<file path="src/rtl/trigger_gen_pkg.sv">
// Shared types and helpers for the actor trigger: FSM encoding, return codes
// and sizing of the retry counter.
package trigger_gen_pkg;

    typedef enum logic [2:0] {
        S_IDLE        = 3'd0,
        S_LAUNCH      = 3'd1,
        S_CHECK       = 3'd2,
        S_SLEEP       = 3'd3,
        S_SYNC_LAUNCH = 3'd4,
        S_SYNC_CHECK  = 3'd5,
        S_SYNC_WAIT   = 3'd6,
        S_SYNC_EXEC   = 3'd7
    } state_t;

    // Actor return code meaning "fired and consumed/produced tokens".
    localparam int unsigned EXECUTED_CODE = 1;

    // Width of a counter able to hold 0..n, never narrower than one bit.
    function automatic int retry_w(input int n);
        return (n < 1) ? 1 : $clog2(n + 1);
    endfunction

    function automatic logic [31:0] executed_code32();
        return 32'(EXECUTED_CODE);
    endfunction

endpackage

</file>
<file path="src/rtl/trigger_gen_sat.sv">
// Registered up-counter that sticks at all-ones; clear has priority over increment.
module sat_counter #(
    parameter int W = 32
) (
    input  logic         clk_i,
    input  logic         rst_ni,
    input  logic         clr_i,
    input  logic         inc_i,
    output logic [W-1:0] q_o
);

    logic [W-1:0] cnt_q;
    logic [W-1:0] cnt_d;
    logic         at_max;

    assign at_max = (cnt_q == {W{1'b1}});

    always_comb begin
        cnt_d = cnt_q;
        if (clr_i) begin
            cnt_d = '0;
        end else if (inc_i && !at_max) begin
            cnt_d = cnt_q + {{(W-1){1'b0}}, 1'b1};
        end
    end

    always_ff @(posedge clk_i or negedge rst_ni) begin
        if (!rst_ni) begin
            cnt_q <= '0;
        end else begin
            cnt_q <= cnt_d;
        end
    end

    assign q_o = cnt_q;

endmodule

</file>
<file path="src/rtl/trigger_gen.sv">
// Actor trigger: relaunches an HLS actor while it makes progress, retries a
// bounded number of times, then joins the network-wide sleep/sync handshake.
module trigger_gen
    import trigger_gen_pkg::*;
#(
    parameter int SYNC_ENABLE  = 1,
    parameter int RETURN_WIDTH = 32,
    parameter int NUM_ENQ      = 1,
    parameter int IDLE_RETRIES = 0,
    parameter int CNT_WIDTH    = 32
) (
    input  logic                    ap_clk,
    input  logic                    ap_rst_n,
    input  logic                    ap_start,
    output logic                    ap_done,
    output logic                    ap_ready,
    output logic                    ap_idle,
    input  logic [NUM_ENQ-1:0]      external_enqueue,
    input  logic                    all_sync,
    input  logic                    all_sync_wait,
    input  logic                    all_sleep,
    output logic                    sleep,
    output logic                    sync_exec,
    output logic                    sync_wait,
    input  logic [RETURN_WIDTH-1:0] actor_return,
    input  logic                    actor_done,
    input  logic                    actor_ready,
    input  logic                    actor_idle,
    output logic                    actor_start,
    output logic [CNT_WIDTH-1:0]    fire_count,
    output logic [CNT_WIDTH-1:0]    sync_rounds
);

    localparam int RW = retry_w(IDLE_RETRIES);
    localparam logic [RW-1:0] RETRY_MAX = RW'(IDLE_RETRIES);
    localparam logic [RETURN_WIDTH-1:0] EXECUTED = RETURN_WIDTH'(EXECUTED_CODE);
    localparam logic SYNC_ON = (SYNC_ENABLE != 0);
    localparam state_t TRY_SLEEP = SYNC_ON ? S_SLEEP : S_IDLE;

    state_t        state_q, state_d;
    logic [RW-1:0] retry_q, retry_d;

    logic enq;
    logic exec;
    logic exhausted;
    logic in_fire_state;
    logic cnt_clr;
    logic sync_inc;
    logic fire_inc;

    // Handshake inputs kept only for port compatibility with the HLS actor.
    logic unused_actor_hs;
    assign unused_actor_hs = ^{actor_ready, actor_idle};

    assign enq       = |external_enqueue;
    assign exec      = actor_done && (actor_return == EXECUTED);
    assign exhausted = actor_done && !exec && !enq && (retry_q == RETRY_MAX);

    assign in_fire_state = (state_q == S_LAUNCH) || (state_q == S_CHECK) ||
                           (state_q == S_SYNC_LAUNCH) || (state_q == S_SYNC_CHECK);
    assign fire_inc      = exec && in_fire_state;

    always_comb begin
        state_d  = state_q;
        retry_d  = retry_q;
        cnt_clr  = 1'b0;
        sync_inc = 1'b0;
        case (state_q)
            S_IDLE: begin
                if (ap_start) begin
                    state_d = S_LAUNCH;
                    cnt_clr = 1'b1;
                end
            end
            S_LAUNCH, S_CHECK: begin
                if (exec || enq) begin
                    state_d = S_LAUNCH;
                    retry_d = '0;
                end else if (exhausted) begin
                    state_d = TRY_SLEEP;
                    retry_d = '0;
                end else if (actor_done) begin
                    state_d = S_LAUNCH;
                    retry_d = retry_q + {{(RW-1){1'b0}}, 1'b1};
                end else begin
                    state_d = S_CHECK;
                end
            end
            S_SLEEP: begin
                if (!SYNC_ON) begin
                    state_d = S_IDLE;
                end else if (all_sleep) begin
                    state_d  = S_SYNC_LAUNCH;
                    sync_inc = 1'b1;
                end
            end
            S_SYNC_LAUNCH, S_SYNC_CHECK: begin
                if (!SYNC_ON) begin
                    state_d = S_IDLE;
                end else if (actor_done) begin
                    state_d = exec ? S_SYNC_EXEC : S_SYNC_WAIT;
                end else begin
                    state_d = S_SYNC_CHECK;
                end
            end
            S_SYNC_WAIT: begin
                if (!SYNC_ON) begin
                    state_d = S_IDLE;
                end else if (all_sync) begin
                    state_d = all_sync_wait ? S_IDLE : S_LAUNCH;
                end
            end
            S_SYNC_EXEC: begin
                if (!SYNC_ON) begin
                    state_d = S_IDLE;
                end else if (all_sync) begin
                    state_d = S_LAUNCH;
                end
            end
            default: begin
                state_d = S_IDLE;
                retry_d = '0;
            end
        endcase
    end

    always_ff @(posedge ap_clk or negedge ap_rst_n) begin
        if (!ap_rst_n) begin
            state_q <= S_IDLE;
            retry_q <= '0;
        end else begin
            state_q <= state_d;
            retry_q <= retry_d;
        end
    end

    sat_counter #(.W(CNT_WIDTH)) u_fire_cnt (
        .clk_i  (ap_clk),
        .rst_ni (ap_rst_n),
        .clr_i  (cnt_clr),
        .inc_i  (fire_inc),
        .q_o    (fire_count)
    );

    sat_counter #(.W(CNT_WIDTH)) u_sync_cnt (
        .clk_i  (ap_clk),
        .rst_ni (ap_rst_n),
        .clr_i  (cnt_clr),
        .inc_i  (sync_inc),
        .q_o    (sync_rounds)
    );

    assign ap_done     = (state_q != S_IDLE) && (state_d == S_IDLE);
    assign ap_ready    = ap_done;
    assign ap_idle     = (state_q == S_IDLE);
    assign actor_start = (state_q == S_LAUNCH) || (state_q == S_SYNC_LAUNCH);
    assign sleep       = SYNC_ON && (state_q == S_SLEEP);
    assign sync_exec   = SYNC_ON && (state_q == S_SYNC_EXEC);
    assign sync_wait   = SYNC_ON && (state_q == S_SYNC_WAIT);

endmodule

</file>
<file path="config.mk">
export PLATFORM = ihp-sg13g2
export DESIGN_NAME = trigger_gen
export DESIGN_NICKNAME = d
export VERILOG_FILES = /design/src/rtl/trigger_gen_pkg.sv /design/src/rtl/trigger_gen_sat.sv /design/src/rtl/trigger_gen.sv
export SDC_FILE = /design/constraint.sdc
export NUM_CORES = 1
export LEC_CHECK = 0
export BUFFER_PORTS_ARGS = -buffer_cell sg13g2_buf_2
export CAP_MARGIN = 20
export CORE_ASPECT_RATIO = 0.5
export CORE_MARGIN = 18
export CORE_UTILIZATION = 35
export DETAILED_ROUTE_END_ITERATION = 8
export GPL_TIMING_DRIVEN = 0
export PLACE_DENSITY = 0.52
export SETUP_SLACK_MARGIN = 0.4
export SLEW_MARGIN = 30
export SYNTH_ARGS = -nofsm -noshare
export SYNTH_HDL_FRONTEND = slang
export SYNTH_SLANG_ARGS = --single-unit
</file>
<file path="constraint.sdc">
create_clock -name ap_clk -period 4.6 [get_ports ap_clk]
set_input_delay 1.15 -clock ap_clk [delete_from_list [all_inputs] [get_ports ap_clk]]
set_output_delay 1.15 -clock ap_clk [all_outputs]
set_load 0.03 [all_outputs]
</file>
==> impl_results.md, run 1 <==
- Synth warnings: 1
- Hold buffers post-CTS: 0
- Layout area overhead: 27.63%
- Count leader, synth: dfrbpq_1
- Clock group share of total power: 40.3%
- Post-route ant nets: 0
- CP Max Fanout: 5
- Switching pwr: roughly 400 uW
- First-pass GRT wire length: 26.23 mm
- H-tree depth: 4
- Clk slew on worst S/H paths: 0.03 ns
- Number of remaining DRC errors: 0
- Port Buf Inserts: 110
- Internal: around 1.5 mW
- Syn Area/Cell: 15.76 sq um
- RSZ-0062 raised after global routing: false
- Worst hold start: retry_q$_DFFE_PN0P_
- Initial antenna violation count: 0
- Largest net degree at the start of global routing: 17
- TritonCTS Buffers: 17
- Initial core utilization: about 36%
- Slew headroom: between 80 and 90%
- Routed Wire Length: approximately 17 mm
- Status: finished, violations left
- Vias in the first global route: between 3000 and 4000
- Yosys top cell area share: a little under half
- FP Rows: 26
- Max-capacitance violation count: 0
- # IOs: ~110
- CP Data Arrival Time: approximately 2.5 ns
- Overflow after GRT: 0
- Worst slew pin tran: ~0.34 ns
- Pwr/cell area: about 200 nW/um^2
- Skew-Pair Late Insertion Delay: about 0.29 ns
- Setup_tns: 0 ns
- RePlAce Congestion: 0.4612
- Root Buffer: buf_8
- Minimum clock period: 3.628 ns
- Fmax: 0.2757 GHz
- Via count: 3663
- Final setup viols: 0
- Yosys cell types: 33
- Reg-to-reg startpoint: u_fire_cnt.q_o[19]$_DFFE_PN0P_
- Worst min-delay path class: reg -> reg
- Top cell types by occurrence after synthesis: dfrbpq_1, nor2_1, nand3_1, nand2_1, o21ai_1
- CTS-repair resized insts: 0
- Crit Path Class: in -> out
- Deepest clock path buffer count: 2
- Total power: 1.857 mW
- Flop pwr share: between 40% and 50%
- Syn Inst Count: ~460
- Diodes inserted: 0
- TritonCTS clock tree: built
- Die Height: 138.1 microns
- Fill cell instance count of the final layout: ~1200
- DP HPWL: roughly 13 mm
- Post-layout util: a little under half
- Synthesized Nets: ~510
- FF+latch count, synth: 68
- Clk_skew: roughly 0.0073 ns
- Final Cycle Share: 78.86%
- Die width: ~240 microns
- Top cells by area, synth: dfrbpq_1, nand3_1, nor2_1
- Layout cell share with drive strength beyond 1: between 20% and 30%
- Core area: approximately 20000 sq um
- Final hold slack: around 0.27 ns
- Switching power share of the total: approximately 21%
- Die ar.: 33170 sq um
- Failing checks: max-fanout violations
- Crit-path max cell delay: 0.34 ns
- CP max-delay cell: nor4_2
- Worst-path cell chain: buf_2, nor4_1, nand3_1, nor4_2, o21ai_1, nor4_1, buf_1, buf_2
- Final Hold Viols: 0
- Vias per std cell: just under 6
- CP Capture Type: output pin
- Worst Setup Start Kind: primary input
- # Post-CTS Setup Buffers: 0
- Crit path launch: actor_return[10]
- Sink Count: just under 70
- Synth area leader: dfrbpq_1
- Final instance area: slightly above 9000 sq um
- Worst IR drop on VDD: 2922 uV
- Sequential share of the synthesized area: 45.66%
- Mapped cell area: 7296 sq um
- Router iterations before antenna repair: 4
- DP Area: between 8000 and 9000 sq um
- Max-fanout violation count: 1
- Slew Limit Fails: 0
- WL/cell: 26.32 microns
- Comb power frac: 14.4%
- Tap cells: 0
- GRT Overall Usage: between 6 and 7%
- Initial DRC Count: roughly 140
- Critical Path RT: about 3.5 ns
- Post-synth top flop: dfrbpq_1
- Leak: between 700 and 800 nW
- Layout Nets: 662
layout make-up:
| cell class | count | area [sq um] | share of cell area (%) |
|---|---|---|---|
| sequential | 68 | 3331 | 35.78 |
| clock buffer | 17 | 749.3 | 8.048 |
| multi-input combinational | 351 | 3573 | 38.37 |
| buffer | 29 | 310.3 | 3.332 |
| inverter | 15 | 81.65 | 0.8769 |
| timing repair buffer | 138 | 1201 | 12.90 |
| clock inverter | 12 | 65.32 | 0.7015 |
registers in the layout, indices dropped and copies added (netlist names):
| register | flops |
|---|---|
| state_q | 3 |
| u_sync_cnt.q_o | 32 |
| u_fire_cnt.q_o | 32 |
| retry_q | 1 |
power groups by stage:
stage / combinational [mW] / sequential [mW] / clock, mW
finish: 0.267 / 0.842 / 0.748
global route: 0.301 / 0.844 / 0.794
CTS: 0.273 / 0.842 / 0.768
detailed placement: 0.271 / 0.849 / 0
global placement: 0.255 / 0.850 / 0
floorplan: 0.156 / 0.857 / 0
path summary, 6_finish.rpt:
check,to,slack [ns],cells past startpoint
worst max-delay path,ap_ready,0.97,8
worst min-delay path,retry_q$_DFFE_PN0P_,0.27,1
worst max register to register,u_fire_cnt.q_o[1]$_DFFE_PN0P_,2.77,10
worst min register to register,retry_q$_DFFE_PN0P_,0.27,1
max in group asynchronous,u_fire_cnt.q_o[20]$_DFFE_PN0P_,2.77,4
min in group asynchronous,u_sync_cnt.q_o[21]$_DFFE_PN0P_,1.23,2
logic make-up (layout without fill, tap and decap cells):
logic type             Yosys count  in the layout  synth area share, %
multiplexers                     2              2               0.4974
XOR/XNOR                        29             29                5.770
buffers and inverters           44            211                5.372
AO/OA/AOI/OAI                   80             80                10.89
AND/OR/NAND/NOR                240            240                31.81
flip-flops                      68             68                45.66
worst max-delay path, delay by kind of cell:
kind / cells / cell delay (ns)
AO/OA/AOI/OAI: 1 / 0.13
buffers and inverters: 3 / 0.29
AND/OR/NAND/NOR: 4 / 0.91
metrics by stage:
step,cells,setup WS (ns)
after CTS,630,0.9430
after global routing,630,0.8148
final,630,0.9723
after global placement,573,0.9568
after detailed placement,601,0.9416
after floorplan,463,0.9334
metal layers:
layer   vias up  GRT usage (%)  share of wire [%]  wire length, microns
Metal1     2011              -                  -                     -
Metal2     1636          17.53                 58                  9594
Metal3       16          10.52                 42                  6920
Metal4        0              0               0.41                    68
Metal5        -              0                  0                     0
placed cells by master (no fill, tap or decap), types with 4 or more instances in the layout:
| master | synthesis | routed |
|---|---|---|
| a21o_1 | 12 | 12 |
| a21oi_1 | 29 | 29 |
| a21oi_2 | 4 | 4 |
| and2_1 | 18 | 18 |
| and4_1 | 5 | 5 |
| buf_1 | 15 | 43 |
| buf_16 | 0 | 16 |
| buf_2 | 7 | 117 |
| buf_8 | 4 | 5 |
| dfrbpq_1 | 68 | 68 |
| inv_1 | 15 | 27 |
| nand2_1 | 33 | 33 |
| nand2b_1 | 14 | 14 |
| nand3_1 | 41 | 41 |
| nand4_1 | 26 | 26 |
| nor2_1 | 43 | 43 |
| nor2b_1 | 5 | 5 |
| nor3_1 | 9 | 9 |
| nor4_1 | 6 | 6 |
| nor4_2 | 6 | 6 |
| o21ai_1 | 33 | 33 |
| or3_1 | 17 | 17 |
| or4_1 | 4 | 4 |
| xnor2_1 | 9 | 9 |
| xor2_1 | 20 | 20 |
No activity file was read; power rests on OpenSTA's default activity.
==> run 2, diff against run 1 <==
--- a/config.mk
+++ b/config.mk
@@ -12,7 +12,7 @@
 export CORE_UTILIZATION = 35
 export DETAILED_ROUTE_END_ITERATION = 8
 export GPL_TIMING_DRIVEN = 0
-export PLACE_DENSITY = 0.52
+export PLACE_DENSITY = 0.55
 export SETUP_SLACK_MARGIN = 0.4
 export SLEW_MARGIN = 30
 export SYNTH_ARGS = -nofsm -noshare
==> constraint.sdc (replaced) <==
create_clock -name ap_clk -period 3.05 [get_ports ap_clk]
set_input_delay 0.7625 -clock ap_clk [delete_from_list [all_inputs] [get_ports ap_clk]]
set_output_delay 0.7625 -clock ap_clk [all_outputs]
set_load 0.03 [all_outputs]
==> run 2 against run 1 <==
Net effect: clock skew down 0.00062 ns; combinational power up 61%; utilization up 0.76 points; the flow still finishes with violations (max-fanout violations); critical endpoint unchanged.
==> impl_results.md, run 2 (synthesized netlist as in run 1, its figures left out) <==
- Routed Wire Length: 16.84 mm (+1.5%)
- Non-Filler Instances: 636 (+0.95%)
- First-pass GRT wire length: 26.71 mm (+1.8%)
- Overflow after GRT: 0 (unchanged)
- Layout area overhead: 29.72%
- Most frequent cells in the layout: buf_2, dfrbpq_1, buf_1, nor2_1, nand3_1
- Total power: 2.830 mW (+52%)
- WL/cell: 26.47 microns (+0.57%)
- Die width: 240.2 microns (unchanged)
- Diodes inserted: 0 (unchanged)
- GRT Overall Usage: 6.908% (+0.099 points)
- Fmax: 0.3837 GHz
- Crit-path max cell delay: 0.20 ns (-0.14 ns)
- Switching pwr: 612.6 uW (+54%)
- Post-placement cell count: 601 (unchanged)
- Final hold slack: 0.2740 ns (+0.0001170 ns)
- CP Data Arrival Time: 1.84 ns (-0.64 ns)
- Setup ws final: 0.4438 ns (-0.5285 ns)
- TritonCTS Buffers: 17 (unchanged)
- Die ar.: 33170 sq um (unchanged)
- DP HPWL: 12.94 mm (-0.29%)
- Via count: 3743 (+2.2%)
- Internal: 2.217 mW (+52%)
- Metal4 global-route usage: 0% (unchanged)
- Setup WS pre-CTS: 0.2570 ns (-0.6846 ns)
- Failing checks: max-fanout violations
- Switching power share of the total: 21.65% (+0.16 points)
- Crit Path Class: in -> out
- RSZ-0062 raised after global routing: true
- Final Hold Viols: 0 (unchanged)
- Clock group share of total power: 39.9% (-0.4 points)
- Worst-path cell chain: buf_2, nor4_2, nand3_1, nor4_2, o21ai_1, nor4_2, buf_1, buf_8
- Final setup viols: 0 (unchanged)
- Worst slew pin tran: 0.3641 ns (+0.02725 ns)
- Skew-Pair Late Insertion Delay: 0.30 ns (about the same)
- # IOs: 113 (unchanged)
- WP buf/inv: 3 (unchanged)
- Pwr/cell area: 299.0 nW/um^2 (+50%)
- Number of remaining DRC errors: 0 (unchanged)
- Clk slew on worst S/H paths: 0.03 ns (about the same)
- Worst IR drop on VDD: 3373 uV (+15%)
- Max-fanout violation count: 1 (unchanged)
- Commonest non-fill, non-tap cell in the layout: buf_2
- Setup_tns: 0 ns (unchanged)
- Vias per std cell: 5.885 (+1.2%)
- Gr busiest metal: Metal2
- Slew headroom: 85.48% (-1.1 points)
- Flop pwr share: 44.9% (-0.4 points)
- Deepest clock path buffer count: 2 (unchanged)
- CP Capture Type: output pin
- CP max-delay cell: nor4_2
- Largest net degree at the start of global routing: 17 (unchanged)
- Initial core utilization: 36.47% (unchanged)
- Port Buf Inserts: 110 (unchanged)
- Initial DRC Count: 230 (+62%)
- Post-route ant nets: 0 (unchanged)
- RePlAce Congestion: 0.4535 (-1.7%)
- Fill cell instance count of the final layout: 1216 (-0.98%)
- CP Max Fanout: 2 (-3)
- Post-layout util: 47.31% (+0.76 points)
- Vias in the first global route: 3941 (+2.4%)
- TritonCTS clock tree: built
- Sink Count: 68 (unchanged)
- Metal2 usage: 18.18% (+0.65 points)
- Final instance area: 9464 sq um (+1.6%)
- Core area: 20000 sq um (unchanged)
- Initial antenna violation count: 0 (unchanged)
- Most Frequent Cell on Critical Path: nor4_2
- FP Rows: 26 (unchanged)
- Comb power frac: 15.2% (+0.8 points)
- Root Buffer: buf_8
- Layout cell share with drive strength beyond 1: 25.16% (+0.40 points)
- Clk_skew: 0.006643 ns (-0.0006191 ns)
- Router iterations before antenna repair: 4 (unchanged)
- Worst min-delay path class: reg -> reg
- DP Area: 8508 sq um (+0.13%)
- Critical Path RT: 2.29 ns (-1.16 ns)
- Worst Setup Start Kind: primary input
- Grt Metal3 use: 10.36% (-0.15 points)
- H-tree depth: 4 (unchanged)
- Max-capacitance violation count: 0 (unchanged)
- Tap cells: 0 (unchanged)
- Minimum clock period: about 2.6 ns
- Final Cycle Share: a little under nine tenths
- Leak: 709.6 nW (-0.69%)
- CP top delay family: simple AND/OR/NAND/NOR gates
- Die Height: 138.1 microns (unchanged)
- Slew Limit Fails: 0 (unchanged)
- Hold buffers post-CTS: 0 (unchanged)
- Layout Nets: 668 (+0.91%)
- Status: finished, violations left
[run 2: path summary, 6_finish.rpt]
| path | endpoint | cells past startpoint | slack, ns | from |
|---|---|---|---|---|
| worst max-delay path | ap_ready | 8 | 0.44 | actor_return[10] |
| worst min-delay path | retry_q$_DFFE_PN0P_ | 1 | 0.27 | retry_q$_DFFE_PN0P_ |
| worst max register to register | u_fire_cnt.q_o[30]$_DFFE_PN0P_ | 10 | 1.23 | u_fire_cnt.q_o[19]$_DFFE_PN0P_ |
| worst min register to register | retry_q$_DFFE_PN0P_ | 1 | 0.27 | retry_q$_DFFE_PN0P_ |
| max in group asynchronous | u_sync_cnt.q_o[21]$_DFFE_PN0P_ | 4 | 1.64 | ap_rst_n |
| min in group asynchronous | u_fire_cnt.q_o[29]$_DFFE_PN0P_ | 3 | 1.05 | ap_rst_n |
[run 2: worst reg2reg max path: stages, from the launching register on]
cell and delay (ns):
dfrbpq_1 0.24, nand3_1 0.16, nor2_2 0.11, buf_1 0.17
nand3_1 0.20, o21ai_1 0.14, buf_4 0.16, and2_1 0.12
buf_8 0.08, buf_1 0.18, a21o_1 0.15
[run 2: area by class of cell]
| type | count | area, sq um | area share, % |
|---|---|---|---|
| sequential | 68 | 3331 | 35.20 |
| clock buffer | 17 | 749.3 | 7.918 |
| buffer | 29 | 310.3 | 3.278 |
| timing repair buffer | 144 | 1310 | 13.84 |
| multi-input combinational | 351 | 3616 | 38.21 |
| clock inverter | 12 | 65.32 | 0.6902 |
| inverter | 15 | 81.65 | 0.8627 |
[run 2: timing repair]
item / CTS / global route
pin swaps: 3 / 7
setup endpoints to repair: 2 / 2
setup buffers: 2 / 4
gates resized for setup: 1 / 7
endpoints found under the hold margin: 0 / 0
[run 2: per-layer routing]
layer   vias up  wire length [microns]  share of wire [%]
Metal1     2022                      -                  -
Metal5        -                      0                  0
Metal3       39                   6784                 40
Metal4        0                    152               0.90
Metal2     1682                   9898                 59
[run 2: power by group through the flow]
stage	Combinational, mW	Clock (mW)	Sequential [mW]
floorplan	0.241	0	1.29
global placement	0.391	0	1.28
detailed placement	0.417	0	1.28
CTS	0.419	1.15	1.27
global route	0.483	1.19	1.27
finish	0.431	1.13	1.27
==> run 3, diff against run 2 <==
--- a/config.mk
+++ b/config.mk
@@ -11,7 +11,6 @@
 export CORE_MARGIN = 18
 export CORE_UTILIZATION = 35
 export DETAILED_ROUTE_END_ITERATION = 8
-export GPL_TIMING_DRIVEN = 0
 export PLACE_DENSITY = 0.55
 export SETUP_SLACK_MARGIN = 0.4
 export SLEW_MARGIN = 30
==> run 3 against run 2 <==
Net effect: the run still ends with max-fanout violations unresolved; worst hold slack better by 0.00074 ns; sequential share of layout area up 1.5 points; via count down 3.4%; sequential cell count unchanged; die area unchanged; critical path depth down 1; global-route usage down 0.53 points; fmax up 2.9%; sequential power about the same; largest cell class unchanged.
==> impl_results.md, run 3 (synthesized netlist as in run 1, its figures left out) <==
- CP Capture Type: output pin
- # Post-CTS Setup Buffers: 0 (-2)
- Layout cell share with drive strength beyond 1: 23.61% (-1.6 points)
- Most frequent cells in the layout: buf_2, dfrbpq_1, nor2_1, nand3_1, buf_1
- Deepest clock path buffer count: 2 (unchanged)
- TritonCTS Buffers: 17 (unchanged)
- Worst IR drop on VDD: 5187 uV (+54%)
- Root Buffer: buf_8
- Final setup viols: 0 (unchanged)
- CP Data Arrival Time: 1.77 ns (-0.07 ns)
- # IOs: 113 (unchanged)
- Diodes inserted: 0 (unchanged)
- Minimum clock period: 2.533 ns (-0.07362 ns)
- Worst min-delay path class: reg -> reg
- Worst Setup Start Kind: primary input
- GRT Overall Usage: 6.383% (-0.53 points)
- Clk_skew: 0.004717 ns (-0.001925 ns)
- Layout Nets: 642 (-3.9%)
- Crit Path Class: in -> out
- Die Height: 138.1 microns (unchanged)
- Commonest non-fill, non-tap cell in the layout: buf_2
- WL/cell: 25.54 microns (-3.5%)
- Internal: 2.182 mW (-1.6%)
- Vias in the first global route: 3705 (-6.0%)
- Vias per std cell: 5.926 (+0.70%)
- Initial core utilization: 36.47% (unchanged)
- Router iterations before antenna repair: 4 (unchanged)
- Clock group share of total power: 40.6% (+0.7 points)
- Port Buf Inserts: 110 (unchanged)
- Worst slew pin tran: 0.4087 ns (+0.04463 ns)
- Fmax: 0.3949 GHz (+2.9%)
- CTS-repair resized insts: 0 (-1)
- Flop pwr share: 46.1% (+1.2 points)
- Overflow after GRT: 0 (unchanged)
- H-tree depth: 4 (unchanged)
- Worst-path cell chain: buf_2, nor4_1, nand3_1, nor4_2, o21ai_1, nor4_2, buf_2
- First-pass GRT wire length: 24.83 mm (-7.0%)
- Number of remaining DRC errors: 0 (unchanged)
- Post-layout util: 45.39% (-1.9 points)
- CP max-delay cell: nor4_2
- Final Hold Viols: 0 (unchanged)
- Max-capacitance violation count: 0 (unchanged)
- Final instance area: 9079 sq um (-4.1%)
- Layout area overhead: 24.45%
- Critical Path RT: 2.29 ns (about the same)
- Switching power share of the total: 21.23% (-0.42 points)
- Initial antenna violation count: 0 (unchanged)
- Slew Limit Fails: 0 (unchanged)
- Crit-path max cell delay: 0.20 ns (about the same)
- Tap cells: 0 (unchanged)
- FP Rows: 26 (unchanged)
- Clk slew on worst S/H paths: 0.03 ns (about the same)
- Pwr/cell area: 305.2 nW/um^2 (+2.1%)
- Sink Count: 68 (unchanged)
- Switching pwr: 588.2 uW (-4.0%)
- DP HPWL: 11.96 mm (-7.6%)
- RePlAce Congestion: 0.4635 (+2.2%)
- Initial DRC Count: 248 (+7.8%)
- Status: finished, violations left
- Final Cycle Share: 83.04% (-2.4 points)
- Largest net degree at the start of global routing: 17 (unchanged)
- Slew headroom: 83.70% (-1.8 points)
- Post-route ant nets: 0 (unchanged)
- Via count: 3615 (-3.4%)
- Comb power frac: 13.2% (-2.0 points)
- CP top delay family: simple AND/OR/NAND/NOR gates
- Core area: 20000 sq um (unchanged)
- Routed Wire Length: 15.58 mm (-7.4%)
- Hold buffers post-CTS: 0 (unchanged)
- Setup_tns: 0 ns (unchanged)
- DP Area: 8265 sq um (-2.9%)
- Max-fanout violation count: 1 (unchanged)
- Die width: 240.2 microns (unchanged)
- Failing checks: max-fanout violations
- Final hold slack: 0.2748 ns (+0.0007370 ns)
- Leak: 721.8 nW (+1.7%)
- WP buf/inv: 2 (-1)
- CP Max Fanout: 2 (unchanged)
- Skew-Pair Late Insertion Delay: 0.29 ns (about the same)
- TritonCTS clock tree: built
- RSZ-0062 raised after global routing: false
- Die ar.: 33170 sq um (unchanged)
-- run 3: changes by cell type in the layout (fill, tap and decap cells not counted) --
cell	before	now
nor4_2	10	7
buf_4	3	0
buf_1	49	36
buf_16	17	16
buf_2	114	111
nor4_1	2	5
buf_8	7	1
-- run 3: layout make-up --
type                            count  area [sq um]
Fill cell                        1258         10920
Clock buffer                       17         749.3
Timing Repair Buffer              147          1268
Sequential cell                    68          3331
Multi-Input combinational cell    351          3583
Inverter                           15         81.65
Clock inverter                     12         65.32
-- run 3: path summary, 6_finish.rpt --
check	startpoint	to	slack (ns)	depth (start not counted)
max in group asynchronous	ap_rst_n	u_sync_cnt.q_o[9]$_DFFE_PN0P_	1.64	4
worst min-delay path	retry_q$_DFFE_PN0P_	retry_q$_DFFE_PN0P_	0.27	1
min in group asynchronous	ap_rst_n	u_fire_cnt.q_o[23]$_DFFE_PN0P_	0.73	1
worst min register to register	retry_q$_DFFE_PN0P_	retry_q$_DFFE_PN0P_	0.27	1
worst max-delay path	actor_return[10]	ap_ready	0.52	7
worst max register to register	u_fire_cnt.q_o[8]$_DFFE_PN0P_	u_fire_cnt.q_o[5]$_DFFE_PN0P_	1.07	7
-- run 3: stage by stage --
stage	instances	total power, mW	setup WS (ns)
finish	610	2.771	0.5174
global route	610	2.880	0.4014
CTS	610	2.804	0.4840
detailed placement	581	1.660	0.4697
global placement	581	1.660	0.4751
floorplan	463	1.534	0.4149
-- run 3: power groups by stage --
stage	Combinational, mW	Sequential, mW	Clock, mW
after CTS	0.372	1.28	1.15
after floorplan	0.241	1.29	0
after detailed placement	0.371	1.29	0
after global routing	0.407	1.28	1.19
after global placement	0.370	1.29	0
final	0.366	1.28	1.13
-- run 3: routing by layer --
| layer | global-route usage, % | vias up | routed length [microns] |
|---|---|---|---|
| Metal5 | 0 | - | 0 |
| Metal4 | 0 | 0 | 194 |
| Metal3 | 9.226 | 31 | 6066 |
| Metal2 | 17.25 | 1618 | 9319 |
| Metal1 | - | 1966 | - |
